<file path="config.mk">
export PLATFORM = asap7
export DESIGN_NAME = draw_cmd_master
export DESIGN_NICKNAME = d
export VERILOG_FILES = /design/src/rtl/draw_pkg.sv /design/src/rtl/draw_cmd_fifo.sv /design/src/rtl/draw_cmd_master.sv
export SDC_FILE = /design/constraint.sdc
export NUM_CORES = 1
export LEC_CHECK = 0
export ABC_AREA = 1
export BUFFER_PORTS_ARGS = -buffer_cell BUFx3_ASAP7_75t_R
export CAP_MARGIN = 20
export CORE_MARGIN = 1.5
export CORE_UTILIZATION = 45
export CORNER = BC
export CTS_CLUSTER_SIZE = 20
export DETAILED_ROUTE_END_ITERATION = 6
export SETUP_SLACK_MARGIN = 5.0
export SLEW_MARGIN = 20
export SYNTH_ARGS = -nofsm -noshare
export SYNTH_HDL_FRONTEND = slang
export SYNTH_HIERARCHICAL = 1
export SYNTH_MINIMUM_KEEP_SIZE = 0
export SYNTH_SLANG_ARGS = --single-unit
</file>
<file path="constraint.sdc">
# times in ps, capacitances in fF
create_clock -name clock -period 340 [get_ports clock]
set_clock_uncertainty 15 [all_clocks]
set_input_delay 17 -clock clock [delete_from_list [all_inputs] [get_ports clock]]
set_output_delay 17 -clock clock [all_outputs]
set_load 5 [all_outputs]
</file>
<file path="src/rtl/draw_pkg.sv">
// rtl/draw_pkg.sv - shared types, register map and data helpers for the draw command master
package draw_pkg;

  typedef struct packed {
    logic [3:0] x;
    logic [3:0] y;
    logic [1:0] attack_type;
    logic       player;
  } draw_cmd_t;

  localparam logic [2:0] ADDR_X      = 3'd0;
  localparam logic [2:0] ADDR_Y      = 3'd1;
  localparam logic [2:0] ADDR_TYPE   = 3'd2;
  localparam logic [2:0] ADDR_PLAYER = 3'd3;

  typedef enum logic [3:0] {
    IDLE,
    WR_X,
    WR_Y,
    WR_TYPE,
    WR_PLAYER,
    GAP,
    ARM,
    POLL,
    RETIRE
  } state_t;

  // Peripheral register address targeted by a write state
  function automatic logic [2:0] reg_addr(input state_t s);
    case (s)
      WR_Y:      return ADDR_Y;
      WR_TYPE:   return ADDR_TYPE;
      WR_PLAYER: return ADDR_PLAYER;
      default:   return ADDR_X;
    endcase
  endfunction

  // Zero-extended register payload for a write state; unused bits stay 0
  function automatic logic [7:0] reg_data(input state_t s, input draw_cmd_t c);
    case (s)
      WR_X:      return {4'b0, c.x};
      WR_Y:      return {4'b0, c.y};
      WR_TYPE:   return {6'b0, c.attack_type};
      WR_PLAYER: return {7'b0, c.player};
      default:   return 8'h00;
    endcase
  endfunction

endpackage

</file>
<file path="src/rtl/draw_cmd_fifo.sv">
// rtl/draw_cmd_fifo.sv - synchronous command queue of draw_cmd_t entries
import draw_pkg::*;

module draw_cmd_fifo #(
  parameter int DEPTH = 4
) (
  input  logic      clock,
  input  logic      reset_n,
  input  logic      push,
  input  draw_cmd_t push_data,
  input  logic      pop,
  output draw_cmd_t pop_data,
  output logic      full,
  output logic      empty
);

  localparam int AW = $clog2(DEPTH);
  localparam logic [AW:0] FULL_CNT = (AW+1)'(DEPTH);

  draw_cmd_t      mem [DEPTH];
  logic [AW-1:0]  wr_ptr;
  logic [AW-1:0]  rd_ptr;
  logic [AW:0]    count;
  logic           do_push;
  logic           do_pop;

  assign full     = (count == FULL_CNT);
  assign empty    = (count == '0);
  assign do_push  = push && !full;
  assign do_pop   = pop && !empty;
  assign pop_data = mem[rd_ptr];

  // Pointer and occupancy tracking; simultaneous push and pop leave count unchanged
  always_ff @(posedge clock or negedge reset_n) begin
    if (!reset_n) begin
      wr_ptr <= '0;
      rd_ptr <= '0;
      count  <= '0;
    end else begin
      if (do_push) wr_ptr <= wr_ptr + 1'b1;
      if (do_pop)  rd_ptr <= rd_ptr + 1'b1;
      case ({do_push, do_pop})
        2'b10:   count <= count + 1'b1;
        2'b01:   count <= count - 1'b1;
        default: count <= count;
      endcase
    end
  end

  // Entry storage, written only on an accepted push
  always_ff @(posedge clock) begin
    if (do_push) mem[wr_ptr] <= push_data;
  end

endmodule

</file>
<file path="src/rtl/draw_cmd_master.sv">
// rtl/draw_cmd_master.sv - queues draw commands and replays them as register writes plus status poll (optional DRAW_TIMEOUT_EN)
import draw_pkg::*;

module draw_cmd_master #(
  parameter int FIFO_DEPTH     = 4,
  parameter int WR_GAP         = 2,
  parameter int TIMEOUT_CYCLES = 65535
) (
  input  logic        clock,
  input  logic        reset_n,
  input  logic        cmd_valid,
  output logic        cmd_ready,
  input  logic [3:0]  cmd_x,
  input  logic [3:0]  cmd_y,
  input  logic [1:0]  cmd_type,
  input  logic        cmd_player,
  output logic [2:0]  addr,
  output logic        wr_en,
  output logic        rd_en,
  output logic [7:0]  wr_data,
  input  logic [7:0]  rd_data,
  output logic        busy,
  output logic [15:0] draw_count,
  output logic        timeout_err
);

  localparam logic [7:0] GAP_LAST = 8'(WR_GAP - 1);

  draw_cmd_t cmd_in;
  draw_cmd_t fifo_head;
  draw_cmd_t cmd_q;
  logic      fifo_full;
  logic      fifo_empty;
  logic      fifo_pop;
  state_t    state;
  state_t    gap_next;
  logic [7:0] gap_cnt;
  logic      to_hit;
  logic      rd_data_unused;

  assign cmd_in         = '{x: cmd_x, y: cmd_y, attack_type: cmd_type, player: cmd_player};
  assign cmd_ready      = !fifo_full;
  assign fifo_pop       = (state == IDLE) && !fifo_empty;
  assign rd_data_unused = ^rd_data[7:1];

  draw_cmd_fifo #(.DEPTH(FIFO_DEPTH)) u_fifo (
    .clock     (clock),
    .reset_n   (reset_n),
    .push      (cmd_valid),
    .push_data (cmd_in),
    .pop       (fifo_pop),
    .pop_data  (fifo_head),
    .full      (fifo_full),
    .empty     (fifo_empty)
  );

`ifdef DRAW_TIMEOUT_EN
  localparam logic [15:0] TO_LAST = 16'(TIMEOUT_CYCLES - 1);

  logic [15:0] to_cnt;
  logic        waiting;

  assign waiting = (state == ARM) || (state == POLL);
  assign to_hit  = waiting && (to_cnt == TO_LAST);

  // Count cycles spent waiting on the peripheral; flag stays set until reset
  always_ff @(posedge clock or negedge reset_n) begin
    if (!reset_n) begin
      to_cnt      <= '0;
      timeout_err <= 1'b0;
    end else begin
      if (!waiting || to_hit) to_cnt <= '0;
      else                    to_cnt <= to_cnt + 1'b1;
      if (to_hit) timeout_err <= 1'b1;
    end
  end
`else
  logic timeout_unused;

  assign to_hit         = 1'b0;
  assign timeout_err    = 1'b0;
  assign timeout_unused = (TIMEOUT_CYCLES != 0);
`endif

  // Registered busy: engine active or commands still queued
  always_ff @(posedge clock or negedge reset_n) begin
    if (!reset_n) busy <= 1'b0;
    else          busy <= (state != IDLE) || !fifo_empty;
  end

  // Sequencer: X, Y, TYPE, PLAYER writes separated by gaps, then wait for a fresh done
  always_ff @(posedge clock or negedge reset_n) begin
    if (!reset_n) begin
      state      <= IDLE;
      gap_next   <= IDLE;
      gap_cnt    <= '0;
      cmd_q      <= '0;
      addr       <= '0;
      wr_en      <= 1'b0;
      rd_en      <= 1'b0;
      wr_data    <= '0;
      draw_count <= '0;
    end else begin
      case (state)
        IDLE: begin
          if (!fifo_empty) begin
            cmd_q   <= fifo_head;
            state   <= WR_X;
            wr_en   <= 1'b1;
            addr    <= ADDR_X;
            wr_data <= reg_data(WR_X, fifo_head);
          end
        end
        WR_X, WR_Y, WR_TYPE, WR_PLAYER: begin
          state   <= GAP;
          gap_cnt <= '0;
          wr_en   <= 1'b0;
          addr    <= ADDR_X;
          wr_data <= '0;
          case (state)
            WR_X:    gap_next <= WR_Y;
            WR_Y:    gap_next <= WR_TYPE;
            WR_TYPE: gap_next <= WR_PLAYER;
            default: gap_next <= ARM;
          endcase
        end
        GAP: begin
          if (gap_cnt == GAP_LAST) begin
            state <= gap_next;
            if (gap_next == ARM) begin
              rd_en <= 1'b1;
              addr  <= ADDR_X;
            end else begin
              wr_en   <= 1'b1;
              addr    <= reg_addr(gap_next);
              wr_data <= reg_data(gap_next, cmd_q);
            end
          end else begin
            gap_cnt <= gap_cnt + 1'b1;
          end
        end
        ARM: begin
          // a done still high from the previous draw is not ours
          if (to_hit) begin
            state <= IDLE;
            rd_en <= 1'b0;
          end else if (!rd_data[0]) begin
            state <= POLL;
          end
        end
        POLL: begin
          if (to_hit) begin
            state <= IDLE;
            rd_en <= 1'b0;
          end else if (rd_data[0]) begin
            state <= RETIRE;
            rd_en <= 1'b0;
          end
        end
        RETIRE: begin
          draw_count <= draw_count + 1'b1;
          state      <= IDLE;
        end
        default: state <= IDLE;
      endcase
    end
  end

endmodule

</file>
==> results of run 1 <==
## cell usage after synthesis
cell type / count / share of area [%]
OR4x1: 2 / 0.24
OR3x4: 1 / 0.15
BUFx6f: 5 / 0.86
XOR2x2: 12 / 2.3
BUFx3: 4 / 0.41
AO221x1: 1 / 0.17
INVx2: 3 / 0.21
AND3x2: 1 / 0.12
AND2x2: 9 / 0.93
DFFASRHQNx1: 58 / 26
AOI22x1: 2 / 0.34
OA211x2: 1 / 0.14
TIELOx1: 1 / 0.052
NAND2x2: 15 / 2.6
TIEHIx1: 2 / 0.10
NOR3x1: 6 / 1.1
AOI21x1: 23 / 3.2
INVx4: 2 / 0.21
AO21x1: 60 / 6.2
INVx1: 129 / 6.6
NAND3x1: 15 / 2.8
DFFHQNx1: 44 / 15
OAI21x1: 58 / 8.0
BUFx4f: 3 / 0.41
AND4x2: 1 / 0.14
XNOR2x2: 1 / 0.19
OAI22x1: 2 / 0.34
NOR3x2: 2 / 0.69
NOR2x2: 6 / 1.0
AO32x1: 3 / 0.41
INVx8: 1 / 0.17
NAND2x1: 82 / 8.4
BUFx2: 15 / 1.3
AND3x1: 27 / 2.8
OA21x2: 7 / 0.84
OR4x2: 1 / 0.14
NOR2x1: 49 / 5.0
INVx3: 1 / 0.086
BUFx12f: 1 / 0.31
## metrics by stage
step / area [µm²] / utilization [%] / setup WS [ps]
after detailed placement: 91.4 / 49.4 / 59.1
after global placement: 91.4 / 49.4 / 62.0
final: 97.5 / 52.6 / 56.0
after floorplan: 87.6 / - / 101
after global routing: 97.5 / 52.6 / 46.4
after CTS: 97.5 / 52.6 / 56.1
## cell usage in the layout (no fill, tap or decap)
cell | Yosys | final
NOR3x1 | 6 | 6
INVx5 | 0 | 1
BUFx3 | 4 | 42
OR3x4 | 1 | 1
TIEHIx1 | 2 | 58
AOI21x1 | 23 | 23
OAI22x1 | 2 | 2
NAND2x1 | 82 | 82
XOR2x2 | 12 | 12
INVx6 | 0 | 2
OR4x2 | 1 | 1
AND4x2 | 1 | 1
TIELOx1 | 1 | 6
NOR3x2 | 2 | 2
NOR2x2 | 6 | 6
AO32x1 | 3 | 3
AO221x1 | 1 | 1
INVx3 | 1 | 3
AOI22x1 | 2 | 2
DFFHQNx1 | 44 | 44
NAND2x2 | 15 | 15
AO21x1 | 60 | 60
AND3x2 | 1 | 1
NOR2x1 | 49 | 49
OR4x1 | 2 | 2
DFFASRHQNx1 | 58 | 58
XNOR2x2 | 1 | 1
OA21x2 | 7 | 7
BUFx4 | 0 | 9
INVx1 | 129 | 129
NAND3x1 | 15 | 15
AND2x2 | 9 | 9
AND3x1 | 27 | 27
OAI21x1 | 58 | 58
BUFx2 | 15 | 64
INVx4 | 2 | 2
OA211x2 | 1 | 1
INVx2 | 3 | 3
INVx8 | 1 | 1
## critical path: stages (launching register included)
cell         delay [ps]
DFFASRHQNx1          62
INVx1                29
NOR2x1               14
INVx1                37
AND2x2               31
INVx1                 9
AOI21x1              17
NAND2x1              14
NAND2x1              17
XNOR2x2              24
## how the worst min path moves through the flow
stage	from	end	slack, ps	depth (start not counted)
floorplan	reset_n	addr[0]	-15	0
global placement	rd_data[0]	state[3]	17	2
detailed placement	rd_data[0]	state[3]	17	2
CTS	cmd_valid	u_fifo/wr_ptr[0]	6	5
global route	cmd_valid	u_fifo/wr_ptr[0]	5	5
finish	reset_n	draw_count[9]	2	3
## sequential cells by signal, indices dropped and copies added (netlist names)
signal	flops
gap_cnt	8
rd_en	1
wr_en	1
gap_next	3
u_fifo/mem	44
state	4
wr_data	4
draw_count	16
cmd_q	11
u_fifo/wr_ptr	2
busy	1
addr	2
u_fifo/rd_ptr	2
u_fifo/count	3
## cell families after synthesis
family | after synthesis
flops | 102
buf+inv | 164
other cells | 3
compound gates | 157
simple gates | 217
xor+xnor | 13
## cell type report
type / instances / area (µm²) / area share [%]
Inverter: 136 / 6.21 / 6.37
Clock inverter: 5 / 0.481 / 0.494
Clock buffer: 10 / 0.991 / 1.02
Tap cell: 100 / 2.92 / 2.99
Sequential cell: 102 / 34.8 / 35.7
Multi-Input combinational cell: 387 / 41.0 / 42.0
Tie cell: 64 / 2.80 / 2.87
Timing Repair Buffer: 105 / 8.27 / 8.48
## power breakdown
part           internal, W  switching (W)  total, W
clock network    0.0000789       0.000160  0.000239
logic             0.000522       0.000831   0.00135
registers         0.000689       0.000139  0.000828
## per-layer routing
metal | share of wire, % | track usage (%) | vias to the layer above
M4 | 4.6 | 1.74 | 33
M1 | - | - | 2265
M6 | 0 | 0 | 0
M2 | 41 | 14.3 | 3067
M7 | 0 | 0 | -
M3 | 53 | 13.9 | 145
M5 | 2.1 | 1.47 | 0
## what timing repair did
action / in CTS / in global routing
resized for setup: 0 / 0
hold endpoints to repair: 111 / 0
hold buffers: 63 / 0
==> run_results.csv, run 1 <==
group,metric,value,unit
final_layout,nFillCells,1000,
floorplanning,num_rows,50,
clock_network,clkLatencyLatePin,50,ps
yosys,ys_warn_count,33,
drt,wl_m2,592,µm
sta,timing.hold.ws,2.38,ps
yosys,seq_area_frac_synth,41.0,%
drt,route.m3.wl,764,µm
setup_path,r2r_setup_slack,56,ps
setup_path,endpoint_kind,"register",
clock_network,cts_sinks,102,
drt,vias,5510,
grt,grt_pass1_vias,5334,
power,p_leak,49.5,nW
sta,setup_viol,0,
floorplanning,die_area,280,µm²
drt,ant_nets,0,
grt,overflow,0,
grt,grt_pass1_wl,2440,µm
final_layout,syn2layout_area_growth,14.8,%
final_layout,diodes,0,
clock_network,h-tree-depth,3,
clock_network,cts_tree,"built",
clock_network,cts_buffer_depth,2,
setup_path,cp.required,363,ps
setup_path,ff2ff_path_depth,9,
setup_path,critPathKind,"reg2reg",
drt,viasPerCell,6.06,
sta,min_period,284,ps
yosys,synthAdderAreaFrac,0,%
sta,drv_slew,0,
sta,rsz0062_at_grt,"false",
place,place_congestion,0.554,
setup_path,cp-start-kind,"register",
yosys,yosys.area_share.simple,26.2,%
power,cellPowerDensity,24800,nW/µm²
clock_network,cts-root-buf,"BUFx4",
sta,fin_setup_tns,0,ps
yosys,synth_comb_area_leader,"simple AND/OR/NAND/NOR gates",
grt,grt_max_degree,59,
floorplanning,initial_core_util,45.9,%
outcome,outcome,"finished, final reports clean",
yosys,yosysUniqueCellTypes,39,
place,dp_cells,831,
power,peakVddDrop,5.83,mV
sta,max_slew_margin,34.9,%
floorplanning,die_h,16.7,µm
setup_path,crit_end,"u_fifo/count[0]",
floorplanning,coreArea,185,µm²
place,io_buffers,40,
clock_network,cts_buffers,9,
sta,max_freq,3520,MHz
yosys,synth_xor_area_share,2.45,%
grt,grt_usage,6.49,%
floorplanning,ioPinCount,54,
yosys,syn_inst,656,
final_layout,drive_above_1_share,22.7,%
drt,dr.pass1.iters,4,
drt,postRouteWirelength,1450,µm
power,power,0.00242,W
hold_path,worstHoldPathType,"in2async",
run,drv_cap,0,
yosys,synth-seq-cells,102,
drt,route.m4.wl,67,µm
drt,routedWlPerCell,1.60,µm
drt,drt_iter0_markers,93,
setup_path,timing.rr.end,"u_fifo/count[0]",
setup_path,r2r-start,"u_fifo/count[2]",
yosys,synth_area,84.9,µm²
sta,worstMarginPinSlew,208,ps
drt,drc_errors,0,
sta,finalHoldViolCount,0,
yosys,synth_compound_area_share,19.6,%
clock_network,clk_pin_slew,22,ps
sta,fin_crit_sh,83.5,%
setup_path,critPathLaunch,"u_fifo/count[2]",
clock_network,cts_setup_buffers,0,
place,dp.final_hpwl,1020,µm
yosys,synth.avg_cell_area,0.129,µm²
floorplanning,die_x,16.7,µm
setup_path,cp_max_fo,13,
final_layout,final_cells,909,
setup_path,critPathArrivalTime,307,ps
final_layout,nets,827,
Power figures use the tool's default switching activity.
==> inputs of run 2 (changes only) <==
ABC_AREA = 0   (was 1)
PLACE_DENSITY = 0.67   (was unset)
clock period = 260 ps   (was 340 ps; I/O delays follow)
==> run 2 against run 1 <==
Compared with the run above: largest cell class unchanged; critical endpoint is now draw_count[15]; utilization grew 1.1 points; die area decreased by 7.2%; cell count is 9.9% lower.
==> run_results.csv, run 2 <==
group,metric,value,unit
power,cellPowerDensity,33900,nW/µm²
sta,fin_crit_sh,94.3,%
yosys,synth-seq-cells,102,
yosys,synth.most_common_cell,"NAND2x1",
sta,rsz0062_at_grt,"false",
clock_network,cts_setup_buffers,0,
floorplanning,coreArea,169,µm²
setup_path,cp-start-kind,"register",
floorplanning,die_x,16.1,µm
clock_network,postCtsHoldBufs,64,
setup_path,slowest_delay,69,ps
setup_path,critPathArrivalTime,267,ps
drt,dr.pass1.iters,4,
sta,worstMarginPinSlew,206,ps
final_layout,diodes,0,
sta,fin_setup_tns,0,ps
clock_network,cts_resized,0,
yosys,synth_top_area_share,28.4,%
yosys,synth_area,77.4,µm²
place,io_buffers,40,
setup_path,crit_top_cell,"OR5x1",
final_layout,drive_above_1_share,36.1,%
yosys,synth.avg_cell_area,0.138,µm²
final_layout,syn2layout_area_growth,17.6,%
floorplanning,die_area,260,µm²
floorplanning,num_rows,48,
drt,ant_nets,0,
hold_path,worstHoldPathType,"in2async",
yosys,synth_top_cell_by_area,"DFFASRHQNx1",
yosys,seq_area_frac_synth,45.0,%
sta,max_freq,4080,MHz
final_layout,layout_common_cells,"NAND2x1 (75), INVx1 (68), BUFx2 (64), BUFx3 (62)",
yosys,syn_inst,560,
drt,viasPerCell,6.35,
grt,grt_usage,6.46,%
floorplanning,initial_core_util,45.7,%
sta,max_slew_margin,35.6,%
floorplanning,ioPinCount,54,
drt,routedWlPerCell,1.67,µm
yosys,async_flop_share,56.9,%
final_layout,final_area,91.1,µm²
yosys,synth_common_cells,"NAND2x1 (75), INVx1 (68), DFFASRHQNx1 (58), OA21x2 (50), DFFHQNx1 (44)",
place,place_congestion,0.540,
yosys,synth_area_leaders,"DFFASRHQNx1 (28%), DFFHQNx1 (17%), NAND2x1 (8.5%), OA21x2 (6.6%), AO21x1 (4.7%)",
grt,overflow,0,
place,placed_area,84.6,µm²
setup_path,crit_chain,"NAND3x2 -> OR5x1 -> OR5x1 -> OR4x1 -> XNOR2x1",
sta,min_period,245,ps
power,p_leak,48.8,nW
grt,grt_max_degree,59,
drt,vias,5204,
setup_path,cp.required,282,ps
floorplanning,die_h,16.1,µm
final_layout,largest-register,"u_fifo/mem",
final_layout,biggestRegsByFlops,"u_fifo/mem (44), draw_count (16), cmd_q (11)",
final_layout,largest_reg_flops,44,
sta,timing.hold.ws,0.898,ps
setup_path,endpoint_kind,"register",
run,drv_cap,0,
yosys,ys_warn_count,33,
place,dp_cells,739,
setup_path,cp_max_fo,8,
drt,drc_errors,0,
yosys,yosysUniqueCellTypes,42,
final_layout,layout_commonest_cell,"NAND2x1",
final_layout,nets,740,
clock_network,cts_sinks,102,
clock_network,h-tree-depth,3,
clock_network,cts-root-buf,"BUFx4",
power,peakVddDrop,7.01,mV
clock_network,cts_tree,"built",
sta,drv_slew,0,
outcome,outcome,"finished, final reports clean",
yosys,synth_ff_type,"DFFASRHQNx1",
sta,finalHoldViolCount,0,
clock_network,clk_pin_slew,23,ps
drt,drt_iter0_markers,119,
grt,grt_pass1_vias,4852,
clock_network,cts_buffer_depth,2,
setup_path,cp_slowest_cell,"DFFASRHQNx1",
place,dp.final_hpwl,960,µm
sta,setup_viol,0,
setup_path,critPathKind,"reg2reg",
clock_network,cts_buffers,9,
grt,grt_pass1_wl,2250,µm
drt,postRouteWirelength,1370,µm
final_layout,final_cells,819,
clock_network,clkLatencyLatePin,51,ps
## run 2: cell count changes after synthesis, moves of 18 or more
cell,change
INVx1,-61
OA21x2,+43
AO21x1,-18
OR3x1,+19
OAI21x1,-48
NOR2x1,-31
## run 2: routing by layer
layer  global-route usage, %  vias up  wire, µm
M1                         -     2083         -
M2                      13.7     2883       544
M3                      13.8      202       717
M4                      2.11       36        80
M5                      1.53        0        28
M6                         0        0         0
M7                         0        -         0
## run 2: critical path: cells and delay by family (launching register included)
family,cells,cell delay [ps]
DFF,1,69
and+or+nand+nor,4,137
xor gates and xnor gates,1,10
## run 2: cell families (layout without fill, tap and decap cells)
group / count (synthesis) / after routing / share of synthesized area (%)
and+or+nand+nor: 169 / 169 / 19.9
AOI/OAI and AO/OA: 155 / 155 / 21.6
xor gates and xnor gates: 21 / 21 / 4.44
other: 3 / 64 / 0.169
buffers and inverters: 110 / 212 / 8.98
DFF: 102 / 102 / 45.0
## run 2: path summary, 6_finish.rpt
path | startpoint | endpoint | slack (ps) | depth (start not counted)
hold / removal | reset_n | draw_count[15] | 0.9 | 3
setup / recovery | state[0] | draw_count[15] | 15 | 5
setup reg to reg | state[0] | draw_count[15] | 15 | 5
min in group clock | cmd_valid | u_fifo/count[2] | 9 | 6
hold reg to reg | draw_count[15] | draw_count[15] | 28 | 2
max in group asynchronous | reset_n | wr_en | 178 | 3
## run 2: area by class of cell
cell class              instances  area, µm²
clock buffers                  11       1.33
clock inverters                 5      0.496
fillers                       887       78.3
inverters                      69       3.03
multi-input cells             345       35.5
flip-flops and latches        102       34.8
well taps                      96       2.80
tie cells                      64       2.80
repair buffers                127       10.2
## run 2: where the power goes
part | leakage, nW | switching [W] | total (W) | internal, W
logic | 34.6 | 0.000795 | 0.00164 | 0.000840
registers | 12.8 | 0.000195 | 0.00110 | 0.000904
clock network | 1.46 | 0.000212 | 0.000354 | 0.000142
## run 2: stage by stage
step / util (%) / setup slack, ps / total power (W)
6_report: 53.8 / 14.8 / 0.00309
5_1_grt: 53.8 / 7.42 / 0.00320
4_1_cts: 53.8 / 14.9 / 0.00310
3_5_place_dp: 49.9 / 19.5 / 0.00270
2_1_floorplan: - / 6.76 / 0.00254
3_3_place_gp: 49.9 / 19.6 / 0.00268
